The PDK used here is IHP SG13G2 with a modified .lib file: the timing, capacitance and power values were changed, while the .lef, .gds and wire RC files are unchanged. All results below are for the modified .lib, and differ from what the original PDK gives.

**config.mk**
```make
export PLATFORM = ihp-sg13g2
export DESIGN_NAME = fir_tap_loader
export DESIGN_NICKNAME = d
export VERILOG_FILES = /design/src/rtl/fir_pkg.sv /design/src/rtl/fir_tap_loader.sv
export SDC_FILE = /design/constraint.sdc
export NUM_CORES = 1
export LEC_CHECK = 0
export ABC_AREA = 0
export BUFFER_PORTS_ARGS = -buffer_cell sg13g2_buf_2
export CORE_UTILIZATION = 30
export DETAILED_ROUTE_END_ITERATION = 10
export GPL_ROUTABILITY_DRIVEN = 0
export GPL_TIMING_DRIVEN = 1
export LIB_FILES = /design/modified/sg13g2_stdcell_typ_1p20V_25C.lib
export SYNTH_ARGS = -nofsm -noshare
export SYNTH_HDL_FRONTEND = slang
export SYNTH_SLANG_ARGS = --single-unit
```
**constraint.sdc**
```tcl
create_clock -name clk -period 2.7 [get_ports clk]
set_clock_uncertainty 0.1 [all_clocks]
set_input_delay 0.135 -clock clk [delete_from_list [all_inputs] [get_ports clk]]
set_output_delay 0.135 -clock clk [all_outputs]
set_load 0.01 [all_outputs]
```
**src/rtl/fir_pkg.sv**
```systemverilog
// fir_pkg: shared FIR chain sizing, tile-link structs and loader state encoding
package fir_pkg;
  localparam int FIR_TILE_NUM  = 4;
  localparam int FIR_TAP_WIDTH = 16;
  localparam int FIR_CNT_WIDTH = $clog2(FIR_TILE_NUM + 1);
  typedef struct packed {
    logic                     valid;
    logic [FIR_TAP_WIDTH-1:0] data;
  } FIR_TAP_LOAD;
  typedef struct packed {
    logic clear;
    logic run;
  } FIR_CONT_TO_TILE;
  typedef enum logic [2:0] {LD_IDLE, LD_CLEAR, LD_LOAD, LD_DRAIN, LD_RUN} fir_ld_state_e;
endpackage

```
**src/rtl/fir_tap_loader.sv**
```systemverilog
// fir_tap_loader: streams host coefficients into the tile chain, then releases it to run
module fir_tap_loader
  import fir_pkg::*;
(
  input  logic                     clk,
  input  logic                     rst,
  input  logic                     cfg_start,
  input  logic                     cfg_stop,
  input  logic                     tap_valid,
  input  logic [FIR_TAP_WIDTH-1:0] tap_data,
  output logic                     tap_ready,
  output FIR_TAP_LOAD              tap_out,
  output FIR_CONT_TO_TILE          cont_out,
  output logic                     busy,
  output logic                     done
);
  fir_ld_state_e            state_q, state_d;
  logic [FIR_CNT_WIDTH-1:0] tap_cnt_q, tap_cnt_d;
  logic [FIR_CNT_WIDTH-1:0] drain_cnt_q, drain_cnt_d;
  FIR_TAP_LOAD              tap_q, tap_d;
  logic                     done_q, done_d;
  // next state: stop aborts any load phase, start only acts from IDLE/RUN and beats stop
  always_comb begin
    state_d     = state_q;
    tap_cnt_d   = tap_cnt_q;
    drain_cnt_d = drain_cnt_q;
    tap_d       = '{valid: 1'b0, data: tap_q.data};
    done_d      = 1'b0;
    case (state_q)
      LD_IDLE:  state_d = cfg_start ? LD_CLEAR : LD_IDLE;
      LD_CLEAR: begin
        tap_cnt_d = '0;
        state_d   = cfg_stop ? LD_IDLE : LD_LOAD;
      end
      LD_LOAD: begin
        if (cfg_stop) begin
          state_d   = LD_IDLE;
          tap_cnt_d = '0;
        end else if (tap_valid) begin
          tap_d     = '{valid: 1'b1, data: tap_data};
          tap_cnt_d = tap_cnt_q + FIR_CNT_WIDTH'(1);
          if (tap_cnt_q == FIR_CNT_WIDTH'(FIR_TILE_NUM - 1)) begin
            state_d     = LD_DRAIN;
            drain_cnt_d = FIR_CNT_WIDTH'(FIR_TILE_NUM - 1);
          end
        end
      end
      LD_DRAIN: begin
        if (cfg_stop) begin
          state_d     = LD_IDLE;
          tap_cnt_d   = '0;
          drain_cnt_d = '0;
        end else if (drain_cnt_q == '0) begin
          state_d = LD_RUN;
          done_d  = 1'b1;
        end else begin
          drain_cnt_d = drain_cnt_q - FIR_CNT_WIDTH'(1);
        end
      end
      LD_RUN:  state_d = cfg_start ? LD_CLEAR : cfg_stop ? LD_IDLE : LD_RUN;
      default: state_d = LD_IDLE;
    endcase
  end
  // state, counters and the registered tap path all clear asynchronously
  always_ff @(posedge clk or posedge rst) begin
    if (rst) begin
      state_q     <= LD_IDLE;
      tap_cnt_q   <= '0;
      drain_cnt_q <= '0;
      tap_q       <= '0;
      done_q      <= 1'b0;
    end else begin
      state_q     <= state_d;
      tap_cnt_q   <= tap_cnt_d;
      drain_cnt_q <= drain_cnt_d;
      tap_q       <= tap_d;
      done_q      <= done_d;
    end
  end
  assign tap_ready = state_q == LD_LOAD;
  assign busy      = state_q == LD_CLEAR || state_q == LD_LOAD || state_q == LD_DRAIN;
  assign cont_out  = '{clear: state_q == LD_CLEAR, run: state_q == LD_RUN};
  assign tap_out   = tap_q;
  assign done      = done_q;
endmodule

```
**ihp-sg13g2_excerpts/config.mk**
```make
# Excerpt of ihp-sg13g2/config.mk
# The design's config.mk overrides what is set with ?=.
export DONT_USE_CELLS += \
sg13g2_lgcp_1 \
sg13g2_sighold \
sg13g2_slgcp_1 \
sg13g2_dfrbp_2
export MIN_ROUTING_LAYER    ?= Metal2
export MAX_ROUTING_LAYER    ?= Metal5
```
**ihp-sg13g2_excerpts/tech.lef**
```lef
# Excerpt of ihp-sg13g2/lef/sg13g2_tech.lef
LAYER Metal1
  TYPE ROUTING ;
  DIRECTION HORIZONTAL ;
  PITCH 0.42 ;
  WIDTH 0.16 ;
END Metal1
LAYER Metal2
  TYPE ROUTING ;
  DIRECTION VERTICAL ;
  PITCH 0.48 ;
  WIDTH 0.20 ;
END Metal2
LAYER Metal3
  TYPE ROUTING ;
  DIRECTION HORIZONTAL ;
  PITCH 0.42 ;
  WIDTH 0.20 ;
END Metal3
LAYER Metal4
  TYPE ROUTING ;
  DIRECTION VERTICAL ;
  PITCH 0.48 ;
  WIDTH 0.20 ;
END Metal4
LAYER Metal5
  TYPE ROUTING ;
  DIRECTION HORIZONTAL ;
  PITCH 0.42 ;
  WIDTH 0.20 ;
END Metal5
# Excerpt of ihp-sg13g2/lef/sg13g2_stdcell.lef
SITE CoreSite
  CLASS CORE ;
  SIZE 0.48 BY 3.78 ;
END CoreSite
```
**ihp-sg13g2_excerpts/setRC.tcl**
```tcl
# Excerpt of ihp-sg13g2/setRC.tcl
# Resistance in kohm and capacitance in pF, per um of wire. Final timing uses extracted values instead.
set_layer_rc -layer Metal2 -resistance 2.53519E-03 -capacitance 1.69121E-04
set_layer_rc -layer Metal3 -resistance 1.54329E-03 -capacitance 1.82832E-04
set_layer_rc -layer Metal4 -resistance 6.31424E-04 -capacitance 1.66454E-04
set_layer_rc -layer Metal5 -resistance 6.84051E-04 -capacitance 8.57431E-05
set_wire_rc -signal -resistance 2.07259E-03 -capacitance 1.73072E-04
set_wire_rc -clock -resistance 2.48603E-03 -capacitance 1.44812E-04
```
**ihp-sg13g2_excerpts/modified/cells.lib**
```liberty
/* modified .lib: these are not the original PDK's values */
/* Excerpt of the modified library that the flow read. It holds, for a selection of cell families,
   the type with the most instances after synthesis of run 1. It also covers part of the worst setup
   path after layout of run 1. Some of that path's arcs have their delay table, with only the index
   points near the path's slews and loads. Of an arc's conditions, only those that set its delay on
   the path are kept. The other tables are samples, cut to their first index points. Everything else
   is left out. */
/* /design/modified/sg13g2_stdcell_typ_1p20V_25C.lib (modified) */
library (sg13g2_stdcell_typ_1p20V_25C) {
  delay_model : table_lookup;
  capacitive_load_unit (1,pf);
  leakage_power_unit : "1pW";
  time_unit : "1ns";
  voltage_unit : "1V";
  nom_voltage : 1.2;
  power_lut_template (POWER_7x7ds1) {
    variable_1 : input_transition_time;
    variable_2 : total_output_net_capacitance;
  }
  lu_table_template (TIMING_DELAY_7x7ds1) {
    variable_1 : input_net_transition;
    variable_2 : total_output_net_capacitance;
  }
  power_lut_template (passive_POWER_7x1ds1) {
    variable_1 : input_transition_time;
  }
  cell (sg13g2_a21oi_1) {
    area : 9.072;
    cell_leakage_power : 117.911;
    pin (Y) {
      direction : "output";
      function : "!((A1*A2)+B1)";
      max_capacitance : 0.3;
      timing () {
        related_pin : "A1";
        timing_sense : negative_unate;
        timing_type : combinational;
        cell_rise (TIMING_DELAY_7x7ds1) {
          index_1 ("0.0186, 0.0966, 0.174");
          index_2 ("0.001, 0.0234");
          values ( \
            "0.0389355, 0.148323", \
            "0.0602977, 0.175264", \
            "0.0719914, 0.197915" \
          );
        }
      }
    }
    pin (A1) {
      direction : "input";
      capacitance : 0.00313448;
    }
    pin (A2) {
      direction : "input";
      capacitance : 0.00317147;
    }
    pin (B1) {
      direction : "input";
      capacitance : 0.00299342;
    }
  }
  cell (sg13g2_and2_1) {
    area : 9.072;
    cell_leakage_power : 174.765;
    pin (X) {
      direction : "output";
      function : "(A*B)";
      max_capacitance : 0.3;
      timing () {
        related_pin : "A";
        timing_sense : positive_unate;
        timing_type : combinational;
        cell_rise (TIMING_DELAY_7x7ds1) {
          index_1 ("0.0186, 0.0966");
          index_2 ("0.001, 0.0234, 0.039");
          values ( \
            "0.0716013, 0.145889, 0.193088", \
            "0.106366, 0.181705, 0.228822" \
          );
        }
      }
    }
    pin (A) {
      direction : "input";
      capacitance : 0.00282224;
    }
    pin (B) {
      direction : "input";
      capacitance : 0.00281509;
    }
  }
  cell (sg13g2_buf_1) {
    area : 7.2576;
    pin (X) {
      direction : "output";
      function : "A";
      max_capacitance : 0.3;
      timing () {
        related_pin : "A";
        timing_sense : positive_unate;
        timing_type : combinational;
        cell_rise (TIMING_DELAY_7x7ds1) {
          index_1 ("0.0186, 0.0966, 0.174, 0.3294");
          index_2 ("0.039, 0.0648, 0.108");
          values ( \
            "0.147769, 0.214662, 0.326401", \
            "0.179374, 0.246162, 0.358072", \
            "0.199339, 0.266239, 0.378", \
            "0.228953, 0.295551, 0.407181" \
          );
        }
      }
    }
    pin (A) {
      direction : "input";
      capacitance : 0.00237656;
    }
  }
  cell (sg13g2_buf_8) {
    area : 23.5872;
    cell_leakage_power : 969.766;
    pin (X) {
      direction : "output";
      function : "A";
      max_capacitance : 2.4;
    }
    pin (A) {
      direction : "input";
      capacitance : 0.00899407;
    }
  }
  cell (sg13g2_dfrbpq_1) {
    area : 48.9888;
    cell_leakage_power : 505.411;
    pin (Q) {
      direction : "output";
      function : "IQ";
      max_capacitance : 0.3;
      timing () {
        related_pin : "CLK";
        timing_sense : non_unate;
        timing_type : rising_edge;
        cell_rise (TIMING_DELAY_7x7ds1) {
          index_1 ("0.0186, 0.0966, 0.174");
          index_2 ("0.001, 0.0234, 0.039");
          values ( \
            "0.15006, 0.212694, 0.254277", \
            "0.186128, 0.249314, 0.291009", \
            "0.21077, 0.27384, 0.315524" \
          );
        }
      }
    }
    pin (CLK) {
      direction : "input";
      capacitance : 0.00282507;
      internal_power () {
        rise_power (passive_POWER_7x1ds1) {
          index_1 ("0.0186, 0.0966");
          values ( \
            "0.0121515, 0.0117266" \
          );
        }
      }
    }
    pin (D) {
      direction : "input";
      capacitance : 0.00144801;
    }
    pin (RESET_B) {
      direction : "input";
      capacitance : 0.00518839;
    }
    ff (IQ,IQN) {
      clear : "RESET_B'";
      clocked_on : "CLK";
      next_state : "D";
    }
  }
  cell (sg13g2_inv_1) {
    area : 5.4432;
    cell_leakage_power : 48.5125;
    pin (Y) {
      direction : "output";
      function : "!(A)";
      max_capacitance : 0.3;
      timing () {
        related_pin : "A";
        timing_sense : negative_unate;
        timing_type : combinational;
        cell_rise (TIMING_DELAY_7x7ds1) {
          index_1 ("0.0186, 0.0966");
          index_2 ("0.001, 0.0234, 0.039");
          values ( \
            "0.0185082, 0.0764072, 0.115323", \
            "0.0358501, 0.114641, 0.155108" \
          );
        }
      }
    }
    pin (A) {
      direction : "input";
      capacitance : 0.00289612;
    }
  }
  cell (sg13g2_mux2_1) {
    area : 18.144;
    cell_leakage_power : 184.754;
    pin (X) {
      direction : "output";
      function : "(!S*A0)+(S*A1)";
      max_capacitance : 0.3;
      timing () {
        related_pin : "S";
        timing_sense : negative_unate;
        timing_type : combinational;
        when : "(A0 * !A1)";
        cell_fall (TIMING_DELAY_7x7ds1) {
          index_1 ("0.0966, 0.174");
          index_2 ("0.001, 0.0234");
          values ( \
            "0.153073, 0.211817", \
            "0.172007, 0.230646" \
          );
        }
      }
      internal_power () {
        related_pin : "S";
        rise_power (POWER_7x7ds1) {
          index_1 ("0.0186, 0.0966");
          index_2 ("0.001, 0.0234, 0.039");
          values ( \
            "0.00680758, 0.00709303, 0.00711365", \
            "0.00673907, 0.00701005, 0.00705385" \
          );
        }
      }
    }
    pin (A0) {
      direction : "input";
      capacitance : 0.00272494;
    }
    pin (A1) {
      direction : "input";
      capacitance : 0.00282692;
    }
    pin (S) {
      direction : "input";
      capacitance : 0.0049493;
    }
  }
  cell (sg13g2_nand2_1) {
    area : 7.2576;
    cell_leakage_power : 104.807;
    pin (Y) {
      direction : "output";
      function : "!(A*B)";
      max_capacitance : 0.3;
    }
    pin (A) {
      direction : "input";
      capacitance : 0.00389601;
    }
    pin (B) {
      direction : "input";
      capacitance : 0.00402046;
    }
  }
  cell (sg13g2_nand3b_1) {
    area : 12.7008;
    pin (Y) {
      direction : "output";
      function : "!(!A_N*B*C)";
      max_capacitance : 0.3;
      timing () {
        related_pin : "B";
        timing_sense : negative_unate;
        timing_type : combinational;
        cell_fall (TIMING_DELAY_7x7ds1) {
          index_1 ("0.0966, 0.174, 0.3294");
          index_2 ("0.001, 0.0234, 0.039");
          values ( \
            "0.0737354, 0.205604, 0.290952", \
            "0.0891945, 0.233906, 0.320827", \
            "0.110371, 0.282755, 0.376264" \
          );
        }
      }
    }
    pin (A_N) {
      direction : "input";
      capacitance : 0.00300046;
    }
    pin (B) {
      direction : "input";
      capacitance : 0.00401367;
    }
    pin (C) {
      direction : "input";
      capacitance : 0.00403628;
    }
  }
  cell (sg13g2_nor2_1) {
    area : 7.2576;
    cell_leakage_power : 75.4604;
    pin (Y) {
      direction : "output";
      function : "!(A+B)";
      max_capacitance : 0.3;
    }
    pin (A) {
      direction : "input";
      capacitance : 0.00407451;
    }
    pin (B) {
      direction : "input";
      capacitance : 0.00391154;
    }
  }
  cell (sg13g2_nor2_2) {
    area : 10.8864;
    pin (Y) {
      direction : "output";
      function : "!(A+B)";
      max_capacitance : 0.3;
      timing () {
        related_pin : "B";
        timing_sense : negative_unate;
        timing_type : combinational;
        cell_rise (TIMING_DELAY_7x7ds1) {
          index_1 ("0.0966, 0.174");
          index_2 ("0.001, 0.0234");
          values ( \
            "0.0639653, 0.16522", \
            "0.077061, 0.2004" \
          );
        }
      }
    }
    pin (A) {
      direction : "input";
      capacitance : 0.00777645;
    }
    pin (B) {
      direction : "input";
      capacitance : 0.00750979;
    }
  }
  cell (sg13g2_o21ai_1) {
    area : 9.072;
    cell_leakage_power : 130.439;
    pin (Y) {
      direction : "output";
      function : "!((A1+A2)*B1)";
      max_capacitance : 0.3;
      timing () {
        related_pin : "A1";
        timing_sense : negative_unate;
        timing_type : combinational;
        cell_rise (TIMING_DELAY_7x7ds1) {
          index_1 ("0.0186, 0.0966, 0.174");
          index_2 ("0.001, 0.0234");
          values ( \
            "0.0748625, 0.250462", \
            "0.10679, 0.286756", \
            "0.12755, 0.317817" \
          );
        }
      }
      internal_power () {
        related_pin : "B1";
        rise_power (POWER_7x7ds1) {
          index_1 ("0.0186, 0.0966");
          index_2 ("0.001, 0.0234, 0.039");
          values ( \
            "0.00224398, 0.00292447, 0.00291437", \
            "0.00204077, 0.00261173, 0.00266336" \
          );
        }
      }
    }
    pin (A1) {
      direction : "input";
      capacitance : 0.00401214;
    }
    pin (A2) {
      direction : "input";
      capacitance : 0.00397531;
    }
    pin (B1) {
      direction : "input";
      capacitance : 0.00381946;
    }
  }
  cell (sg13g2_or2_1) {
    area : 9.072;
    cell_leakage_power : 139.023;
    pin (X) {
      direction : "output";
      function : "(A+B)";
      max_capacitance : 0.3;
      timing () {
        related_pin : "A";
        timing_sense : positive_unate;
        timing_type : combinational;
        cell_rise (TIMING_DELAY_7x7ds1) {
          index_1 ("0.0186, 0.0966, 0.174");
          index_2 ("0.001, 0.0234");
          values ( \
            "0.040584, 0.0880855", \
            "0.0673419, 0.11522", \
            "0.0845978, 0.133102" \
          );
        }
      }
    }
    pin (A) {
      direction : "input";
      capacitance : 0.00266625;
    }
    pin (B) {
      direction : "input";
      capacitance : 0.00248089;
    }
  }
  cell (sg13g2_xnor2_1) {
    area : 14.5152;
    cell_leakage_power : 146.075;
    pin (Y) {
      direction : "output";
      function : "!(A^B)";
      max_capacitance : 0.3;
      timing () {
        related_pin : "A";
        timing_sense : non_unate;
        timing_type : combinational;
        cell_rise (TIMING_DELAY_7x7ds1) {
          index_1 ("0.0186, 0.0966, 0.174");
          index_2 ("0.001, 0.0234");
          values ( \
            "0.0369893, 0.126762", \
            "0.0557177, 0.148636", \
            "0.0673521, 0.16753" \
          );
        }
      }
    }
    pin (A) {
      direction : "input";
      capacitance : 0.00747698;
    }
    pin (B) {
      direction : "input";
      capacitance : 0.00676745;
    }
  }
}
```
(results with the modified .lib)
## Yosys cells after proc, flatten, opt, wreduce, memory -nomap -nowiden

Index checks and enable logic that the tools add are counted.

| storage, ports and cells | value |
|---|---|
| bits in registers | 27 |
| output and inout port bits | 22 |
| logic and storage cells | 56 |

| operators by class | value |
|---|---|
| $add $sub $neg | 2 |
| equality and inequality tests | 13 |
| mux-type cells | 24 |
| bitwise logic cells | 1 |
| reduce and logical (&&, ||, !) cells | 10 |

Operators with widths:

| kind | number |
|---|---|
| 17-bit 2-to-1 mux | 3 |
| 3-bit 2-to-1 mux | 13 |
| 3-bit case mux with 5 select lines | 1 |
| 3-bit by 2-bit equality test with 1-bit output (second input constant) | 3 |
| 3-bit != test (second input constant) | 3 |
| 3-bit case mux with 3 select lines | 1 |
| 3-bit AND reduction | 3 |
| 3-bit zero test | 2 |
| 2-bit != test (second input constant) | 3 |
| 3-bit case mux with 2 select lines | 1 |
| 5-bit AND reduction | 1 |
| 1-bit 2-to-1 mux | 4 |
| 3-bit by 1-bit adder with 3-bit output (second input constant) | 1 |
| 3-bit by 1-bit equality test with 1-bit output (second input constant) | 1 |
| 3-bit equality test (second input constant) | 1 |
| 3-bit by 2-bit != test with 1-bit output (second input constant) | 1 |
| 3-bit nonzero test | 1 |
| 3-bit by 1-bit subtractor with 3-bit output (second input constant) | 1 |
| 1-bit logical OR | 2 |
| 2-bit 2-to-1 mux | 1 |
| 2-bit by 1-bit != test with 1-bit output (second input constant) | 1 |
| 2-bit nonzero test | 1 |
| 1-bit NOT | 1 |

## Longest topological paths before layout

Gate-level depths: netlist of run 1.

| logic depth | value |
|---|---|
| word-level depth | 5 |
| mapped depth | 6 |
| mapped depth without buffers | 4 |

## Worst setup path after synthesis of run 1

No wires, ideal clock.

| timing | value |
|---|---|
| path kind | register to register |
| from | register state_q[1] |
| to | register tap_q (netlist bit tap_out[10]) |
| arrival time | 0.881 ns |
| required time | 2.484 ns |
| setup slack | 1.603 ns |
| cell stages (with the launch flop) | 5 |
| path buffers | 1 |
| clock period less this slack | 1.097 ns |
| cell sequence | dfrbpq_1 > nand3b_1 > nor2_2 > buf_8 > mux2_1 |

| on the way | value |
|---|---|
| word-level cells in the longest chain between the ends | 2 |

Ends and longest elaborated chain:

| item | line | text |
|---|---|---|
| start, declared | fir_tap_loader.sv:17 | `fir_ld_state_e state_q, state_d;` |
| start signal, assigned | fir_tap_loader.sv:73 | `state_q <= state_d;` |
| 3-bit by 2-bit equality test with 1-bit output | fir_tap_loader.sv:29 | `case (state_q)` |
| 3-bit AND reduction (no line) | - |  |
| end signal, assigned | fir_tap_loader.sv:76 | `tap_q <= tap_d;` |
| end, declared | fir_tap_loader.sv:20 | `FIR_TAP_LOAD tap_q, tap_d;` |

Every way passes these cells.
A chain may end at the register's enable or synchronous reset.

## Final worst setup path of run 1

| timing | value |
|---|---|
| from | register state_q[1] |
| to | register tap_q (netlist bit tap_out[11]) |

Same word-level chain as after synthesis.

## The excerpt's cells in the synthesized netlist of run 1

Cells by type:

| cell type | number | area (µm²) |
|---|---|---|
| dfrbpq_1 | 27 | 1322.7 |
| mux2_1 | 9 | 163.3 |
| o21ai_1 | 8 | 72.6 |
| nand2_1 | 7 | 50.8 |
| a21oi_1 | 6 | 54.4 |
| nor2_1 | 5 | 36.3 |
| buf_8 | 3 | 70.8 |
| and2_1 | 3 | 27.2 |
| or2_1 | 3 | 27.2 |
| inv_1 | 3 | 16.3 |
| nand3b_1 | 2 | 25.4 |
| xnor2_1 | 1 | 14.5 |
| nor2_2 | 1 | 10.9 |
| other types (12) | 27 | 341.0 |
| total | 105 | 2233.4 |

## Cell delays on the worst setup path of the routed design of run 1

Loads are pin plus wire capacitance. Wire resistance can move a delay away from a plain table lookup.

| start of the path | value |
|---|---|
| path kind | register to register |
| launch clock arrival | 0.1780 ns |

Arc by arc:

| cell type | timing arc | edge in and out | input wire delay (ns) | input slew (ns) | output load (pF) | arc delay (ns) |
|---|---|---|---|---|---|---|
| dfrbpq_1 | CLK->Q | rise->rise | 0.0000 | 0.0464 | 0.0331 | 0.2515 |
| nand3b_1 | B->Y | rise->fall | 0.0004 | 0.1341 | 0.0126 | 0.1526 |
| nor2_2 | B->Y | fall->rise | 0.0001 | 0.1225 | 0.0158 | 0.1398 |
| buf_1 | A->X | rise->rise | 0.0001 | 0.1181 | 0.0489 | 0.2099 |
| buf_1 | A->X | rise->rise | 0.0011 | 0.1895 | 0.0440 | 0.2148 |
| mux2_1 | S->X | rise->fall | 0.0007 | 0.1716 | 0.0025 | 0.1753 |

| end of the path | value |
|---|---|
| arrival time | 1.3244 ns |
| required time | 2.6692 ns |
| setup slack | 1.3448 ns |

(results with the modified .lib)
==> flow_summary_export.csv, run 1 <==
group,metric,value,unit
setup_path,path_delay_family,"buffers and inverters",
sta,drv_fanout,0,
grt,grt_max_degree,9,
routing,vias_per_cell,5.79,
floorplanning,initial_utilization,31.3,%
layout,layout_commonest_cell,"buf_2",
pwr,swShare,21.5,%
cts,cts.repair.resized,0,
synth,netlist_top_cells_area,"dfrbpq_1, mux2_1, mux2_2",
sta,period_share,50.2,%
pwr,power.switching,299,uW
outcome,status,"finished, final reports clean",
layout,multi_input_area,806,um^2
setup_path,r2r_cells,5,
setup_path,worstSetupEndpoint,"tap_out[11]",
floorplanning,num_rows,22,
cts,cts_sinks,27,
layout,fin_util,37.3,%
setup_path,path_buf_inv,2,
setup_path,crit_path_start,"state_q[1]",
routing,dr_total_vias,903,
sta,rsz0062_at_grt,"no",
synth,yosysUniqueCellTypes,25,
floorplanning,num_io_pins,43,
grt,grt_antenna_before_repair,0,
synth,synth_top_area_cell,"dfrbpq_1",
setup_path,crit_cells,5,
sta,fmaxAchievable,738,MHz
floorplanning,die_width,121,um
routing,wl,4070,um
layout,layout_common_cells,"buf_2, dfrbpq_1, mux2_1",
sta,fin_tns_setup,0,ns
place,port-buffer-count,42,
layout,regArea,0.00132,mm^2
flow_run,max-cap-violations,0,
routing,drt_iter0_markers,36,
synth,synth_top_area_share,59.2,%
layout,n_antenna_cell,0,
pwr,power,1.39,mW
synth,yosys_warnings,1,
setup_path,arrival,1.32,ns
setup_path,crit_top_cell,"buf_1",
routing,ant_nets,0,
synth,synth-seq-cells,27,
routing,drt_pass1_iterations,2,
cts,postCtsSetupRepairBufs,0,
layout,area_growth,19.3,%
synth,synth_area,0.00223,mm^2
layout,nets,178,
cts,cts_hold_buf,0,
pwr,ir_worst_vdd,2.38,mV
sta,slew_viol_final,0,
cts,h-tree-depth,2,
grt,grt_pass1_wl,6030,um
setup_path,reg2reg_slack,1.34,ns
setup_path,cp_max_fo,8,
grt,track_usage,3.74,%
layout,n_fill_cell,441,
synth,synth-seq-area-share,59.2,%
floorplanning,die_h,121,um
setup_path,path_cells,"nand3b_1, nor2_2, buf_1, buf_1, mux2_1",
setup_path,cp_data_required_time,2.67,ns
setup_path,path_class,"flop to flop",
setup_path,end_kind,"flop",
setup_path,startpoint_type,"flop",
grt,gr-total-overflow,0,
synth,synth_nets,126,
grt,grt_pass1_vias,917,
cts,clkTransAtPathRegs,0.05,ns
pwr,powerDensity,521,mW/mm^2
hold_path,hp-class,"input port to flop",
pwr,pwr-share-clk,11.3,%
place,dp_hpwl,3360,um
cts,ctsRootBufferMaster,"buf_4",
pwr,seqPwrFrac,65.1,%
cts,cts_max_path_buffers,2,
setup_path,slowest_delay,0.25,ns
routing,wl_per_cell,26.1,um
synth,syn_inst,105,
cts,clk_latency,0.18,ns
pwr,internal-power,1.09,mW
sta,tightest_slew,0.246,ns
synth,syn_avg_cell_area,21.3,um^2
pwr,leakage,281,nW
cts,cts_tree,"built",
sta,finalHoldViolCount,0,
sta,min_period,1.36,ns
sta,maxSlewHeadroom,90.2,%
setup_path,critical_path.slowest_cell,"dfrbpq_1",
floorplanning,core_region_area,0.00715,mm^2
cts,cts_buffers,5,
pwr,comb_power_share,23.6,%
floorplanning,n_tap_cell,0,
layout,drive_above_1_share,38.5,%
floorplanning,die-area,0.0147,mm^2
setup_path,r2r_end,"tap_out[11]",
routing,drc,0,
setup_path,reg2reg_from,"state_q[1]",
sta,setup_viol,0,
## per-layer routing
| layer | vias to the layer above | routed length (um) | global-route usage (%) |
|---|---|---|---|
| Metal5 | - | 0 | 0 |
| Metal4 | 0 | 45 | 0 |
| Metal3 | 8 | 1850 | 6.00 |
| Metal2 | 411 | 2180 | 9.34 |
| Metal1 | 484 | - | - |
## final cells by class
type,count,share of cell area [%]
Clock buffer,5,2.72
Timing Repair Buffer,48,15.9
Sequential cell,27,49.6
Clock inverter,1,0.204
Inverter,5,1.29
Multi-Input combinational cell,70,30.2
## power by group through the flow
stage | Sequential (mW) | Clock (mW) | Combinational (mW)
finish | 0.904 | 0.157 | 0.328
global route | 0.919 | 0.177 | 0.356
CTS | 0.906 | 0.163 | 0.332
detailed placement | 0.913 | 0 | 0.331
global placement | 0.910 | 0 | 0.326
floorplan | 0.923 | 0 | 0.174
## sequential cells by signal (all words and copies together) (netlist names)
name / count
tap_out: 17
done: 1
drain_cnt_q: 3
tap_cnt_q: 3
state_q: 3
## cell families (layout without fill, tap and decap cells)
group | after synthesis | count (layout) | share of synthesized area, %
AND/OR/NAND/NOR | 36 | 36 | 14.7
XOR/XNOR | 1 | 1 | 0.650
AO/OA/AOI/OAI | 17 | 17 | 7.14
multiplexers | 16 | 16 | 13.6
buffers and inverters | 8 | 59 | 4.71
flip-flops | 27 | 27 | 59.2
## worst min-delay path by stage
stage,from,end,slack [ns],cells past startpoint
6_report,tap_data[5],tap_out[5],0.03,2
5_1_grt,tap_data[10],tap_out[10],0.02,2
4_1_cts,cfg_start,state_q[0],0.02,3
3_5_place_dp,tap_out[9],tap_out[9],0.19,1
3_3_place_gp,tap_out[10],tap_out[10],0.19,1
2_1_floorplan,cfg_start,state_q[0],0.12,2
## cells in the mapped netlist
cell type / n
dfrbpq_1: 27
nor2b_1: 2
inv_4: 1
xnor2_1: 1
inv_2: 1
and2_1: 3
nand3b_1: 2
nor2_1: 5
o21ai_1: 8
nand2_1: 7
nand2b_1: 5
nor2_2: 1
nand2_2: 1
inv_1: 3
buf_8: 3
a22oi_1: 3
or2_1: 3
nor3_2: 1
nand3_1: 2
mux2_1: 9
mux2_2: 7
or2_2: 1
and3_1: 1
a21oi_1: 6
nor3_1: 2
## through the flow
stage / setup slack (ns) / cells / area [um^2] / hold WS (ns)
after global routing: 1.20 / 156 / 2670 / 0.0186
after floorplan: 1.60 / 105 / 2230 / 0.125
final: 1.34 / 156 / 2670 / 0.0305
after detailed placement: 1.35 / 150 / 2590 / 0.190
after CTS: 1.33 / 156 / 2670 / 0.0221
after global placement: 1.39 / 150 / 2590 / 0.187
Note: power is estimated with default switching activity, not from simulation.
==> run 2: changes to the inputs <==
==> constraint.sdc (replaced) <==
create_clock -name clk -period 1.1 [get_ports clk]
set_clock_uncertainty 0.1 [all_clocks]
set_input_delay 0.055 -clock clk [delete_from_list [all_inputs] [get_ports clk]]
set_output_delay 0.055 -clock clk [all_outputs]
set_load 0.01 [all_outputs]
(results with the modified .lib)
==> run 2 against run 1 <==
  * Fmax rose by 30%
  * First-iteration DRC count rose by 78%
  * Cell count rose by 21%
  * Sequential share of layout area fell by 6.9 points
  * Die area did not move
  * Combinational power rose to 2.8 times the previous value
  * Largest cell class unchanged
==> flow_summary_export.csv, run 2 (synthesized netlist as in run 1, its figures left out) <==
group,metric,value,unit
outcome,status,"finished, final reports clean",
routing,metal2_length,2760,um
setup_path,reg2reg_from,"state_q[2]",
routing,ant_nets,0,
setup_path,r2r_cells,5,
layout,n_antenna_cell,0,
sta,slew_viol_final,0,
setup_path,reg2reg_slack,0.06,ns
setup_path,worstSetupEndpoint,"tap_out[7]",
setup_path,r2r_end,"tap_out[7]",
floorplanning,die_width,121,um
routing,drt_pass1_iterations,4,
sta,drv_fanout,0,
floorplanning,n_tap_cell,0,
routing,drc,0,
routing,wl_per_cell,25.6,um
routing,drt_iter0_markers,64,
routing,wl_metal4,84,um
sta,tightest_slew,0.218,ns
layout,layout_commonest_cell,"buf_2",
grt,track_usage,4.52,%
sta,fmaxAchievable,959,MHz
layout,drive_above_1_share,35.6,%
routing,wl_metal3,1970,um
setup_path,cp_max_fo,8,
floorplanning,core_region_area,0.00715,mm^2
grt,grt_pass1_vias,1078,
cts,cts_buffers,5,
floorplanning,die_h,121,um
sta,setup_viol,0,
cts,ctsRootBufferMaster,"buf_4",
layout,stdcell_count,188,
layout,nets,210,
sta,maxSlewHeadroom,91.3,%
routing,wl,4820,um
place,dp.cells,156,
sta,min_period,1.04,ns
layout,n_fill_cell,407,
cts,h-tree-depth,2,
setup_path,startpoint_type,"flop",
cts,clk_latency,0.19,ns
hold_path,hp-class,"input port to async pin",
sta,fin_tns_setup,0,ns
grt,gr-total-overflow,0,
routing,dr_total_vias,1073,
place,dp_hpwl,3500,um
pwr,powerDensity,1140,mW/mm^2
place,port-buffer-count,42,
cts,cts_sinks,27,
sta,rsz0062_at_grt,"yes",
cts,cts_tree,"built",
setup_path,cp_data_required_time,1.07,ns
setup_path,crit_path_start,"state_q[2]",
layout,largest_reg_flops,17,
sta,finalHoldViolCount,0,
sta,period_share,94.8,%
cts,clkTransAtPathRegs,0.05,ns
grt,grt_max_degree,9,
setup_path,arrival,1.02,ns
floorplanning,num_rows,22,
pwr,ir_worst_vdd,7.21,mV
layout,fin_area,0.00310,mm^2
layout,area_growth,38.7,%
floorplanning,die-area,0.0147,mm^2
routing,vias_per_cell,5.71,
floorplanning,num_io_pins,43,
cts,cts_max_path_buffers,2,
floorplanning,initial_utilization,31.3,%
place,place_area,0.00265,mm^2
grt,grt_pass1_wl,7230,um
layout,layout_common_cells,"buf_2, dfrbpq_1, dlygate4sd3_1",
grt,grt_antenna_before_repair,0,
flow_run,max-cap-violations,0,
pwr,leakage,269,nW
setup_path,end_kind,"flop",
sta,holdWs,0.0356,ns
setup_path,path_class,"flop to flop",
## run 2: where the power goes
| part | switching [mW] | internal [mW] |
|---|---|---|
| Combinational | 0.410 | 0.511 |
| Clock | 0.211 | 0.183 |
| Sequential | 0.162 | 2.05 |
| Total | 0.783 | 2.75 |
## run 2: cell type report
class,count,area [um^2],share of cell area (%)
flip-flops and latches,27,1320,42.8
repair buffers,80,847,27.4
multi-input cells,70,813,26.2
clock buffers,5,72.6,2.34
inverters,5,34.5,1.11
clock inverters,1,5.44,0.176
## run 2: how the worst min path moves through the flow
stage	cells past startpoint	to	start
CTS	2	tap_out[15]	rst
detailed placement	3	state_q[0]	cfg_start
global route	2	tap_out[15]	rst
floorplan	2	state_q[0]	cfg_start
global placement	3	state_q[0]	cfg_start
finish	2	tap_out[15]	rst
## run 2: worst max-delay path, stage by stage, from the launching register on
cell and delay, ns:
dfrbpq_1 0.21, nand3b_1 0.15, nor2_2 0.11, buf_8 0.10, buf_4 0.11, mux2_1 0.15
## run 2: per-stage QoR
stage               utilization [%]  setup WS, ns  total power, mW
floorplan                         -       0.00312             2.69
global placement               37.2        0.0840             3.06
detailed placement             37.2        0.0492             3.10
CTS                            42.4       0.00185             3.53
global route                   43.3       -0.0503             3.69
finish                         43.3        0.0573             3.53
## run 2: per-layer routing
layer	up-vias	track usage, %	share of wire (%)
Metal5	-	0	0
Metal2	503	12.3	57
Metal1	551	-	-
Metal4	0	0	1.7
Metal3	19	6.44	41
## run 2: timing repair
action,4_1_cts,5_1_grt
gates resized for setup,0,5
endpoints found under the setup margin,0,10
setup buffers,0,8
hold buffers,18,0
hold endpoints to repair,20,0
